<file path="src/rtl/serial_twos_neg_if.sv">
// Bundle of serial datapath signals for serial_twos_neg (source side = master).
// Optional zero flag exists only when SERIAL_TWOS_NEG_ZERO_DET_EN is defined.
interface serial_twos_neg_if #(
  parameter int LANES = 1
);
  logic             in_valid;
  logic             sof;
  logic [LANES-1:0] in_bit;
  logic [LANES-1:0] neg_en;
  logic             out_valid;
  logic [LANES-1:0] out_bit;
  logic             out_last;
  logic [LANES-1:0] ovf;
`ifdef SERIAL_TWOS_NEG_ZERO_DET_EN
  logic [LANES-1:0] zero;
`endif

  modport master (
`ifdef SERIAL_TWOS_NEG_ZERO_DET_EN
    input  zero,
`endif
    output in_valid, sof, in_bit, neg_en,
    input  out_valid, out_bit, out_last, ovf
  );

  modport slave (
`ifdef SERIAL_TWOS_NEG_ZERO_DET_EN
    output zero,
`endif
    input  in_valid, sof, in_bit, neg_en,
    output out_valid, out_bit, out_last, ovf
  );
endinterface

</file>
<file path="src/rtl/serial_twos_neg.sv">
// LANES-wide lock-step LSB-first serial two's-complement negator with framing and overflow.
// Define SERIAL_TWOS_NEG_ZERO_DET_EN to add the per-lane all-zero-word flag.
module serial_twos_neg #(
  parameter int W     = 8,
  parameter int LANES = 1
) (
  input  logic            clk,
  input  logic            r_n,
  serial_twos_neg_if.slave bus
);
  localparam int CW = $clog2(W);
  localparam logic [CW-1:0] LAST_POS = CW'(W - 1);

  logic [CW-1:0]    cnt_q, cnt_d;
  logic [LANES-1:0] mode_q, mode_d;
  logic [LANES-1:0] seen_one_q, seen_one_d;
  logic [LANES-1:0] low_zero_q, low_zero_d;
  logic             out_valid_q, out_valid_d;
  logic [LANES-1:0] out_bit_q, out_bit_d;
  logic             out_last_q, out_last_d;
  logic [LANES-1:0] ovf_q, ovf_d;
  logic [LANES-1:0] zero_q, zero_d;

  logic             first;
  logic [CW-1:0]    pos;
  logic             is_last;
  logic [LANES-1:0] mode_cur;
  logic [LANES-1:0] seen_cur;
  logic [LANES-1:0] low_zero_cur;

  // Per-word state is replaced by fresh values on a first-of-word bit.
  always_comb begin
    first        = (cnt_q == '0) || bus.sof;
    pos          = first ? '0 : cnt_q;
    is_last      = (pos == LAST_POS);
    mode_cur     = first ? bus.neg_en : mode_q;
    seen_cur     = first ? '0 : seen_one_q;
    low_zero_cur = first ? '1 : low_zero_q;

    cnt_d       = cnt_q;
    mode_d      = mode_q;
    seen_one_d  = seen_one_q;
    low_zero_d  = low_zero_q;
    out_valid_d = bus.in_valid;
    out_bit_d   = out_bit_q;
    out_last_d  = 1'b0;
    ovf_d       = '0;
    zero_d      = '0;

    if (bus.in_valid) begin
      cnt_d      = is_last ? '0 : pos + CW'(1);
      mode_d     = mode_cur;
      seen_one_d = seen_cur | bus.in_bit;
      low_zero_d = low_zero_cur & ~bus.in_bit;
      out_bit_d  = bus.in_bit ^ (mode_cur & seen_cur);
      out_last_d = is_last;
      // Only -2^(W-1) (zero low bits, MSB set) negates to itself.
      ovf_d      = {LANES{is_last}} & mode_cur & low_zero_cur & bus.in_bit;
      zero_d     = {LANES{is_last}} & low_zero_cur & ~bus.in_bit;
    end
  end

  always_ff @(posedge clk) begin
    if (!r_n) begin
      cnt_q       <= '0;
      mode_q      <= '0;
      seen_one_q  <= '0;
      low_zero_q  <= '0;
      out_valid_q <= 1'b0;
      out_bit_q   <= '0;
      out_last_q  <= 1'b0;
      ovf_q       <= '0;
      zero_q      <= '0;
    end else begin
      cnt_q       <= cnt_d;
      mode_q      <= mode_d;
      seen_one_q  <= seen_one_d;
      low_zero_q  <= low_zero_d;
      out_valid_q <= out_valid_d;
      out_bit_q   <= out_bit_d;
      out_last_q  <= out_last_d;
      ovf_q       <= ovf_d;
      zero_q      <= zero_d;
    end
  end

  assign bus.out_valid = out_valid_q;
  assign bus.out_bit   = out_bit_q;
  assign bus.out_last  = out_last_q;
  assign bus.ovf       = ovf_q;

`ifdef SERIAL_TWOS_NEG_ZERO_DET_EN
  assign bus.zero = zero_q;
`else
  logic unused_zero;
  assign unused_zero = ^zero_q;
`endif
endmodule

</file>
<file path="src/flat_wrapper.sv">
// flat-port wrapper written by rule: the top's interface ports become plain ports
module serial_twos_neg_flat 
#(
  parameter int W     = 8,
  parameter int LANES = 1
)
  (clk, r_n, bus_in_valid, bus_sof, bus_in_bit, bus_neg_en, bus_out_valid, bus_out_bit, bus_out_last, bus_ovf);
  serial_twos_neg_if #(.LANES(LANES)) bus_i ();
  input  logic clk;
  input  logic r_n;
  input wire logic [$bits(bus_i.in_valid)-1:0] bus_in_valid;
  input wire logic [$bits(bus_i.sof)-1:0] bus_sof;
  input wire logic [$bits(bus_i.in_bit)-1:0] bus_in_bit;
  input wire logic [$bits(bus_i.neg_en)-1:0] bus_neg_en;
  output wire logic [$bits(bus_i.out_valid)-1:0] bus_out_valid;
  output wire logic [$bits(bus_i.out_bit)-1:0] bus_out_bit;
  output wire logic [$bits(bus_i.out_last)-1:0] bus_out_last;
  output wire logic [$bits(bus_i.ovf)-1:0] bus_ovf;
  assign bus_i.in_valid = bus_in_valid;
  assign bus_i.sof = bus_sof;
  assign bus_i.in_bit = bus_in_bit;
  assign bus_i.neg_en = bus_neg_en;
  assign bus_out_valid = bus_i.out_valid;
  assign bus_out_bit = bus_i.out_bit;
  assign bus_out_last = bus_i.out_last;
  assign bus_ovf = bus_i.ovf;
  serial_twos_neg #(.W(W), .LANES(LANES)) u_core (.clk(clk), .r_n(r_n), .bus(bus_i));
endmodule
</file>
<file path="config.mk">
export PLATFORM = ihp-sg13g2
export DESIGN_NAME = serial_twos_neg_flat
export DESIGN_NICKNAME = d
export VERILOG_FILES = /design/src/rtl/serial_twos_neg_if.sv /design/src/rtl/serial_twos_neg.sv /design/src/flat_wrapper.sv
export SDC_FILE = /design/constraint.sdc
export NUM_CORES = 1
export LEC_CHECK = 0
export BUFFER_PORTS_ARGS = -buffer_cell sg13g2_buf_2
export CELL_PAD_IN_SITES_DETAIL_PLACEMENT = 0
export CELL_PAD_IN_SITES_GLOBAL_PLACEMENT = 1
export CORE_AREA = 22 22 85 88
export CTS_CLUSTER_SIZE = 4
export DETAILED_ROUTE_END_ITERATION = 10
export DIE_AREA = 0 0 107 110
export GPL_TIMING_DRIVEN = 1
export HOLD_SLACK_MARGIN = 0.1
export PLACE_DENSITY = 0.53
export SLEW_MARGIN = 25
export SYNTH_ARGS = -nofsm -noshare
export SYNTH_HDL_FRONTEND = slang
export SYNTH_SLANG_ARGS = --single-unit
</file>
<file path="constraint.sdc">
create_clock -name clk -period 0.8 [get_ports clk]
set_input_delay 0.08 -clock clk [delete_from_list [all_inputs] [get_ports clk]]
set_output_delay 0.08 -clock clk [all_outputs]
set_load 0.05 [all_outputs]
</file>
### After elaboration in Yosys (flattened, before gate mapping)

Index checks and enable logic that the tools add are counted.

* flip-flop bits (word level): 10
* input bits: 6

* add/sub/neg operators: 1
* equal/unequal tests: 1
* multiplexer cells: 5
* bitwise gates (word level): 8
* reductions and logical operators: 3

Operators with widths (count)
* 2-to-1 mux 3 bit: 2
* AND 1 bit: 5
* adder 3 x 1 -> 3 bit, second input constant: 1
* equality test 3 bit, second input constant: 1
* logical NOT 3 bit: 1
* 2-to-1 mux 1 bit: 3
* AND reduction 2 bit: 1
* logical OR 1 bit: 1
* NOT 1 bit: 1
* bitwise OR 1 bit: 1
* bitwise XOR 1 bit: 1

### Logic depth before layout (Yosys ltp)

Gate-level depths: netlist (run 1).

* word-level depth: 7
* depth in mapped cells: 5
* depth with buffers taken out: 4

### Worst setup path before layout (run 1)

No wires, ideal clock.

* kind: register -> register
* from: reg u_core.cnt_q[0]
* to: reg u_core.ovf_q (netlist: u_core.bus.ovf)
* arrival: 0.596 ns
* path slack: 0.081 ns
* stages on the path, launching flop included: 5
* path buffers: 0
* cells stage by stage: dfrbpq_1 nor2b_2 and4_1 nand2_1 a21oi_1

* word-level cells in the longest chain between the ends: 7
* elaborated cells between the ends (all ways): 9
* those cells by class: 1 x eq/ne; 3 x mux; 3 x bitwise; 2 x reduce/logical

Ends and longest elaborated chain
* start: declaration: line serial_twos_neg.sv:14 `logic [CW-1:0] cnt_q, cnt_d;`
* start signal: assignment: line serial_twos_neg.sv:75 `cnt_q <= cnt_d;`
* logical NOT 3 bit: line serial_twos_neg.sv:33 `first = (cnt_q == '0) || bus.sof;`
* logical OR 1 bit: line serial_twos_neg.sv:33
* 2-to-1 mux 3 bit: line serial_twos_neg.sv:34 `pos = first ? '0 : cnt_q;`
* equality test 3 bit: line serial_twos_neg.sv:35 `is_last = (pos == LAST_POS);`
* AND 1 bit: line serial_twos_neg.sv:58 `ovf_d = {LANES{is_last}} & mode_cur & low_zero_cur & bus.in_bit;`
* AND 1 bit * (2 in series): line serial_twos_neg.sv:58
* end signal: assignment: line serial_twos_neg.sv:82 `ovf_q <= ovf_d;`
* end: declaration: line serial_twos_neg.sv:21 `logic [LANES-1:0] ovf_q, ovf_d;`

Mark *: on every way between the ends. The rest lies on a longest branch, timed or not.
A chain may end at the register's enable or synchronous reset.

### Worst setup path in the final report (run 1)

* from: reg u_core.cnt_q[0]
* to: reg u_core.low_zero_q

* word-level cells in the longest chain between the ends: 4

Ends and longest elaborated chain
* logical NOT 3 bit: line serial_twos_neg.sv:33
* logical OR 1 bit: line serial_twos_neg.sv:33
* 2-to-1 mux 1 bit: line serial_twos_neg.sv:38 `low_zero_cur = first ? '1 : low_zero_q;`
* AND 1 bit: line serial_twos_neg.sv:54 `low_zero_d = low_zero_cur & ~bus.in_bit;`
* end signal: assignment: line serial_twos_neg.sv:78 `low_zero_q <= low_zero_d;`
* end: declaration: line serial_twos_neg.sv:17 `logic [LANES-1:0] low_zero_q, low_zero_d;`

No other way between the ends.

==> impl_metrics.env, run 1 <==
export IMPL_grt_pass1_vias=424
export IMPL_clock_latency_ns=0.16
export IMPL_routed_via_density=5.184
export IMPL_gp_congestion=0.4531
export IMPL_cp_start_kind="register"
export IMPL_crit_slowest_cell="dfrbpq_2"
export IMPL_end_kind="register"
export IMPL_ios=10
export IMPL_hold_path_class="in -> reg"
export IMPL_drv_fanout=0
export IMPL_initial_core_util=0.2137
export IMPL_worstPathRequired_ns=0.82
export IMPL_period_needed_ns=0.7563
export IMPL_overflow=0
export IMPL_place_ws_ns=0.04542
export IMPL_slew_headroom=0.9230
export IMPL_ys_warnings_count=1
export IMPL_holdWs_ns=0.1040
export IMPL_antenna_cells=0
export IMPL_yosysMostFrequentCell="dfrbpq_1"
export IMPL_tightestPinTransition_ns=0.1930
export IMPL_yosysTopAreaCellShare=0.5673
export IMPL_n_tap_cell=0
export IMPL_die_w_um=107
export IMPL_drv_cap=0
export IMPL_syn_avg_cell_area_um2=17.63
export IMPL_rsz0062_at_grt="true"
export IMPL_vias=394
export IMPL_grt_first_pass_wirelength_mm=2.296
export IMPL_die_area_um2=11770
export IMPL_drt_wirelength_per_cell_um=19.38
export IMPL_cts_root_buf="buf_2"
export IMPL_slowest_delay_ns=0.21
export IMPL_htreeDepth=1
export IMPL_setup_violations=0
export IMPL_cellLeakagePower_nw=186.7
export IMPL_placementRows=17
export IMPL_powerDensity_nw_per_um2=895.8
export IMPL_worst_slack_ns=0.04369
export IMPL_fmax_ghz=1.322
export IMPL_dp_hpwl_mm=1.165
export IMPL_clkTransAtPathRegs_ns=0.06
export IMPL_crit_type="reg -> reg"
export IMPL_drt_iter0_drc=10
export IMPL_place_inst=71
export IMPL_finClkSkew_ns=0.0006257
export IMPL_arrival_ns=0.78
export IMPL_io_buffers=9
export IMPL_syn_to_final_growth_pct=25.21
export IMPL_cts_buffer_depth=2
export IMPL_ir_drop_uv=3527
export IMPL_outcome="finished clean"
export IMPL_finalHoldViolCount=0
export IMPL_ys_seq_area_frac=0.5673
export IMPL_track_usage=0.01923
export IMPL_core_area_um2=4041
export IMPL_synth_top_cell_by_area="dfrbpq_1"
export IMPL_layout_nets=84
export IMPL_postRouteAntennaNets=0
export IMPL_syn_inst=49
export IMPL_first_pass_iters=2
export IMPL_maxSlewViolCount=0
export IMPL_antenna_found_initial=0
export IMPL_finalCritPeriodShare=0.9454
export IMPL_drive_above_1_share=0.2368
export IMPL_tritoncts="built"
export IMPL_synth_distinct_cells=19
export IMPL_routed_wl_mm=1.473
export IMPL_cp_max_fo=4
export IMPL_drc=0
export IMPL_final_cells=76
export IMPL_cts_buffers_inserted=3
export IMPL_cts_sinks=10
export IMPL_syn_area_um2=863.7
export IMPL_die_h_um=110
export IMPL_ys_ff_latch=10
export IMPL_synth_flop_cell="dfrbpq_1"
export IMPL_synth_area_leaders="dfrbpq_1, o21ai_1, nor2_1"
export IMPL_grt_max_degree=8
export IMPL_synthTopCellsByCount="dfrbpq_1, nor2_1, o21ai_1, nand2_1, inv_1"
export IMPL_cp_cell_sequence="nor3_2 > o21ai_1 > a221oi_1"
==> critical path, delay by kind of cell (launching register included) <==
| family | cells | cell delay, ns |
|---|---|---|
| AOI/OAI and AO/OA | 2 | 0.30 |
| and+or+nand+nor | 1 | 0.12 |
| DFF | 1 | 0.21 |
==> final timing paths <==
check	start	end	slack, ns	cells after the start
setup reg to reg	u_core.cnt_q[0]	u_core.low_zero_q	0.04	3
setup / recovery	u_core.cnt_q[0]	u_core.low_zero_q	0.04	3
hold / removal	bus_neg_en	u_core.bus.ovf	0.10	3
hold reg to reg	u_core.low_zero_q	u_core.bus.ovf	0.31	2
==> cells by family after synthesis <==
family	after synthesis	share of synthesized area
compound gates	12	0.1385
xor+xnor	1	0.01681
buf+inv	5	0.05253
flops	10	0.5673
mux	1	0.02101
other cells	1	0.008404
simple gates	19	0.1954
==> metrics by stage <==
step	TNS [ns]	total power, mW	util	area [um2]
after global routing	-0.01735	1.003	0.2676	1081
final	0	0.9687	0.2676	1081
after floorplan	0	0.7659	-	929.0
after CTS	0	0.9756	0.2645	1069
after global placement	0	0.7969	0.2537	1025
after detailed placement	0	0.7966	0.2537	1025
==> cells in the final DEF (no fill, tap or decap) <==
master / instances
nor3_2: 1
a22oi_1: 3
nand3_1: 2
and4_1: 1
mux2_1: 1
xnor2_1: 1
a221oi_1: 1
and2_1: 1
a21oi_1: 2
inv_1: 4
nor2b_2: 1
buf_2: 13
tiehi: 10
nand2_1: 5
nor2b_1: 1
dfrbpq_2: 3
nor2_1: 6
nor3_1: 1
dfrbpq_1: 7
dlygate4sd3_1: 1
buf_1: 5
o21ai_1: 6
==> flip-flops by register name (all words and copies together) (netlist names) <==
register              flops
u_core.low_zero_q         1
u_core.bus.out_valid      1
u_core.seen_one_q         1
u_core.bus.ovf            1
u_core.mode_q             1
u_core.bus.out_last       1
u_core.cnt_q              3
u_core.bus.out_bit        1
==> where the power goes <==
group	switching [mW]	internal, mW
Sequential	0.00800	0.698
Clock	0.102	0.0746
Combinational	0.0520	0.0342
==> timing repair <==
| item | in CTS | in global routing |
|---|---|---|
| endpoints found under the hold margin | 1 | 0 |
| gates resized for setup | 0 | 3 |
| hold buffers | 1 | 0 |
| endpoints found under the setup margin | 0 | 5 |
| setup buffers | 0 | 1 |
==> routing by layer <==
layer   track usage  wire, um  vias to the layer above  part of all wire
Metal3      0.03280       732                        2              0.50
Metal5            0         0                        -                 0
Metal1            -         -                      219                 -
Metal4            0         2                        0            0.0014
Metal2      0.04534       738                      173              0.50
==> final cells by class <==
class	instances	area, um2
Sequential cell	10	495.3
Timing Repair Buffer	16	143.3
Inverter	4	21.77
Multi-Input combinational cell	33	321.1
Fill cell	290	2959
Clock buffer	3	27.22
Tie cell	10	72.58
Power figures use the tool's default switching activity.
==> run 2, diff against run 1 <==
- PLACE_DENSITY: 0.53 -> 0.58
==> run 2 against run 1 <==
  * Flip-flop and latch count unchanged
  * Total power grew 0.67%
  * Worst setup slack worse by 0.022 ns
  * Die area stayed put
  * Critical endpoint unchanged
==> impl_metrics.env, run 2 (same netlist as run 1, synthesis figures left out) <==
export IMPL_outcome="finished clean"
export IMPL_ios=10
export IMPL_setup_violations=0
export IMPL_tritoncts="built"
export IMPL_cp_cell_sequence="nor3_2 > o21ai_1 > a221oi_1"
export IMPL_placementRows=17
export IMPL_antenna_found_initial=0
export IMPL_cts_sinks=10
export IMPL_track_usage=0.01950
export IMPL_die_area_um2=11770
export IMPL_drc=0
export IMPL_grt_max_degree=8
export IMPL_top_register="u_core.cnt_q"
export IMPL_maxSlewViolCount=0
export IMPL_finalCritPeriodShare=0.9728
export IMPL_htreeDepth=1
export IMPL_io_buffers=9
export IMPL_clock_latency_ns=0.16
export IMPL_final_cell_mix="buf_2, tiehi, dfrbpq_1"
export IMPL_critPathTopFamily="compound AO/OA/AOI/OAI gates"
export IMPL_fmax_ghz=1.285
export IMPL_drt_wirelength_per_cell_um=19.60
export IMPL_fin_tns_setup_ns=0
export IMPL_crit_buf_inv=0
export IMPL_n_tap_cell=0
export IMPL_initial_core_util=0.2137
export IMPL_regArea_um2=495.3
export IMPL_grt_first_pass_wirelength_mm=2.412
export IMPL_metal2Wirelength_um=743
export IMPL_finClkSkew_ns=0.002534
export IMPL_wl_metal3_um=725
export IMPL_end_kind="register"
export IMPL_rr_worst_depth=3
export IMPL_worst_slack_ns=0.02177
export IMPL_layout_nets=85
export IMPL_die_w_um=107
export IMPL_rsz0062_at_grt="true"
export IMPL_n_fill_cell=289
export IMPL_dp_hpwl_mm=1.159
export IMPL_ir_drop_uv=3574
export IMPL_slowest_delay_ns=0.21
export IMPL_first_pass_iters=4
export IMPL_core_area_um2=4041
export IMPL_final_common_cell="buf_2"
export IMPL_cellLeakagePower_nw=185.2
export IMPL_holdWs_ns=0.1096
export IMPL_syn_to_final_growth_pct=27.73
export IMPL_wl_metal4_um=39
export IMPL_multiInputGateArea_um2=324.8
export IMPL_slew_headroom=0.9167
export IMPL_holdPathStages=3
export IMPL_overflow=0
export IMPL_finalHoldViolCount=0
export IMPL_cp_max_fo=4
export IMPL_postRouteAntennaNets=0
export IMPL_cts_buffers_inserted=3
export IMPL_critical_path_cell_count=3
export IMPL_clkTransAtPathRegs_ns=0.06
export IMPL_powerDensity_nw_per_um2=884.0
export IMPL_largest_reg_flops=3
export IMPL_tightestPinTransition_ns=0.2088
export IMPL_cp_start_kind="register"
export IMPL_worstPathRequired_ns=0.83
export IMPL_hold_path_class="in -> reg"
export IMPL_antenna_cells=0
export IMPL_arrival_ns=0.80
export IMPL_place_ws_ns=0.02350
export IMPL_drv_cap=0
export IMPL_cts_buffer_depth=2
export IMPL_vias=398
export IMPL_routed_wl_mm=1.509
export IMPL_crit_type="reg -> reg"
export IMPL_gp_congestion=0.4610
export IMPL_period_needed_ns=0.7782
export IMPL_crit_slowest_cell="dfrbpq_2"
export IMPL_drv_fanout=0
export IMPL_routed_via_density=5.169
export IMPL_cts_root_buf="buf_2"
export IMPL_drt_iter0_drc=12
export IMPL_grt_pass1_vias=415
export IMPL_drive_above_1_share=0.2597
export IMPL_die_h_um=110
[run 2: cell count changes in the layout (fill, tap and decap cells not counted), sizes merged]
cell / previous run / this run
dlygate4sd3: 1 / 2
[run 2: worst paths after layout]
check | from | to | slack, ns
worst max-delay path | u_core.cnt_q[0] | u_core.low_zero_q | 0.02
worst min-delay path | r_n | u_core.bus.out_bit | 0.11
worst max register to register | u_core.cnt_q[0] | u_core.low_zero_q | 0.02
worst min register to register | u_core.low_zero_q | u_core.bus.ovf | 0.31
[run 2: through the flow]
step	total power, mW	cell area [um2]	cells	utilization
after global routing	1.016	1103	77	0.2730
final	0.9752	1103	77	0.2730
after detailed placement	0.7937	1011	69	0.2501
after CTS	0.9788	1072	74	0.2654
after floorplan	0.7659	929.0	58	-
after global placement	0.7940	1011	69	0.2501
[run 2: tightest hold or removal path, stage by stage]
cell	delay, ns
buf_2	0.08
o21ai_1	0.05
a21oi_1	0.03
[run 2: final cells by class]
cell class	instances	share of cell area
sequential	10	0.4490
timing repair buffer	17	0.1464
clock buffer	3	0.02467
inverter	4	0.01974
multi-input combinational	33	0.2944
tie	10	0.06579
[run 2: per-layer routing]
metal,track usage,up-vias,part of all wire
Metal1,-,223,-
Metal2,0.04493,163,0.49
Metal3,0.03408,12,0.48
Metal4,0,0,0.026
Metal5,0,-,0
[run 2: repair_timing]
action                                  4_1_cts  5_1_grt
hold buffers                                  2        0
gates resized for setup                       1        4
endpoints found under the setup margin        2        6
gates cloned                                  0        0
endpoints found under the hold margin         2        0
setup buffers                                 0        3
pin swaps                                     0        4
[run 2: power breakdown]
group	internal, mW	switching [mW]
clock	0.0747	0.104
sequential	0.697	0.00808
combinational	0.0374	0.0532
==> run 3, diff against run 2 <==
- SETUP_SLACK_MARGIN: default -> 0.15
==> run 3 against run 2 <==
  * Non-clock buffer count increased by 2
  * Total power increased by 1.3%
  * Flip-flop and latch count unchanged
  * Sequential share of layout area decreased by 0.94 points
  * Combinational power increased by 4.1%
  * Count of clock-buffer cells in the layout increased by 1
  * Worst hold slack improved by 0.0015 ns
  * Cell count increased by 3.9%
  * Fmax increased by 2.6%
  * Highest routed layer unchanged
==> impl_metrics.env, run 3 (same netlist as run 1, synthesis figures left out) <==
export IMPL_outcome="finished clean"
export IMPL_die_area_um2=11770
export IMPL_cp_start_kind="register"
export IMPL_fin_tns_setup_ns=0
export IMPL_track_usage=0.01968
export IMPL_finalHoldViolCount=0
export IMPL_initial_core_util=0.2137
export IMPL_fin_area_um2=1127
export IMPL_pwr_share_clk=0.191
export IMPL_syn_to_final_growth_pct=30.46
export IMPL_core_area_um2=4041
export IMPL_htreeDepth=1
export IMPL_switchingPower_mw=0.1629
export IMPL_die_w_um=107
export IMPL_maxSlewViolCount=0
export IMPL_antenna_cells=0
export IMPL_finalCritPeriodShare=0.9482
export IMPL_n_tap_cell=0
export IMPL_placementRows=17
export IMPL_antenna_found_initial=0
export IMPL_final_common_cell="buf_2"
export IMPL_cts_root_buf="buf_2"
export IMPL_cellLeakagePower_nw=182.4
export IMPL_tritoncts="built"
export IMPL_drt_wirelength_per_cell_um=19.06
export IMPL_routed_wl_mm=1.525
export IMPL_critPathTopFamily="compound AO/OA/AOI/OAI gates"
export IMPL_gp_congestion=0.4588
export IMPL_grt_pass1_vias=392
export IMPL_first_pass_iters=3
export IMPL_tightestPinTransition_ns=0.2034
export IMPL_end_kind="register"
export IMPL_sw_frac_of_total=0.1648
export IMPL_overflow=0
export IMPL_hold_path_class="in -> reg"
export IMPL_cts_buffers_inserted=3
export IMPL_io_buffers=9
export IMPL_dp_hpwl_mm=1.138
export IMPL_postRouteAntennaNets=0
export IMPL_cts_sinks=10
export IMPL_rrSetupSlack_ns=0.04
export IMPL_worstPathRequired_ns=0.81
export IMPL_drc=0
export IMPL_largest_reg_flops=3
export IMPL_layout_nets=87
export IMPL_crit_slowest_cell="dfrbpq_2"
export IMPL_drv_fanout=0
export IMPL_arrival_ns=0.77
export IMPL_grt_max_degree=9
export IMPL_routed_via_density=4.950
export IMPL_r2r_start="u_core.cnt_q[0]"
export IMPL_clock_latency_ns=0.16
export IMPL_p_comb_frac=0.096
export IMPL_power_frac_seq=0.713
export IMPL_internal_power_mw=0.8251
export IMPL_period_needed_ns=0.7585
export IMPL_powerDensity_nw_per_um2=877.0
export IMPL_rsz0062_at_grt="true"
export IMPL_vias=396
export IMPL_slew_headroom=0.9189
export IMPL_crit_type="reg -> reg"
export IMPL_drv_cap=0
export IMPL_drt_iter0_drc=26
export IMPL_crit_start="u_core.cnt_q[0]"
export IMPL_cp_cell_sequence="nor3_2 > o21ai_1 > a221oi_1"
export IMPL_ios=10
export IMPL_cp_max_fo=4
export IMPL_drive_above_1_share=0.2375
export IMPL_cts_buffer_depth=2
export IMPL_ir_drop_uv=3231
export IMPL_clkTransAtPathRegs_ns=0.06
export IMPL_finClkSkew_ns=0.0003218
export IMPL_crit_buf_inv=0
export IMPL_min_from="r_n"
export IMPL_n_fill_cell=292
export IMPL_fmax_ghz=1.318
export IMPL_grt_first_pass_wirelength_mm=2.347
export IMPL_dpl_cell_area_um2=1022
export IMPL_setup_violations=0
export IMPL_top_register="u_core.cnt_q"
export IMPL_final_cell_mix="buf_2, tiehi, buf_1"
export IMPL_die_h_um=110
export IMPL_slowest_delay_ns=0.21
## run 3: changes by cell type in the layout (fill, tap and decap cells not counted), sizes merged
cell  change
buf       +3
## run 3: timing repair
| action | 4_1_cts | 5_1_grt |
|---|---|---|
| gates resized for setup | 2 | 0 |
| endpoints found under the hold margin | 2 | 1 |
| setup buffers | 3 | 1 |
| endpoints found under the setup margin | 7 | 9 |
| pin swaps | 4 | 2 |
## run 3: path summary, 6_finish.rpt
check / endpoint / depth (start not counted)
setup / recovery: u_core.low_zero_q / 3
hold / removal: u_core.bus.out_bit / 3
setup reg to reg: u_core.low_zero_q / 3
hold reg to reg: u_core.bus.ovf / 2
## run 3: cell type report
cell class	count	area, um2	area share
Sequential cell	10	495.3	0.4396
Multi-Input combinational cell	33	328.4	0.2915
Timing Repair Buffer	19	174.2	0.1546
Tie cell	10	72.58	0.06441
Clock buffer	4	34.47	0.03060
Inverter	4	21.77	0.01932
## run 3: metrics by stage
stage | utilization | instances | worst slack (ns) | hold slack [ns] | total power, mW
after global routing | 0.2789 | 80 | -0.02071 | 0.1057 | 1.035
after global placement | 0.2528 | 70 | 0.04116 | 0.2692 | 0.7957
after detailed placement | 0.2528 | 70 | 0.04142 | 0.2643 | 0.7955
final | 0.2789 | 80 | 0.04145 | 0.1111 | 0.9882
after floorplan | - | 58 | 0.1078 | 0.1617 | 0.7682
after CTS | 0.2690 | 77 | 0.06405 | 0.08722 | 0.9901
## run 3: worst register-to-register path: cells and delay by family (launching register included)
family	cells	stage delay [ns]
AOI/OAI and AO/OA	2	0.30
DFF	1	0.21
and+or+nand+nor	1	0.11
## run 3: metal layers
| layer | track usage | vias to the layer above | wire length [um] |
|---|---|---|---|
| Metal3 | 0.03471 | 2 | 708 |
| Metal1 | - | 228 | - |
| Metal5 | 0 | - | 0 |
| Metal2 | 0.04493 | 166 | 808 |
| Metal4 | 0 | 0 | 8 |
## run 3: power groups by stage
| stage | combinational (mW) | sequential, mW | clock [mW] |
|---|---|---|---|
| finish | 0.0944 | 0.705 | 0.189 |
| CTS | 0.0859 | 0.704 | 0.200 |
| global placement | 0.0789 | 0.717 | 0 |
| floorplan | 0.0427 | 0.725 | 0 |
| detailed placement | 0.0785 | 0.717 | 0 |
| global route | 0.106 | 0.704 | 0.225 |
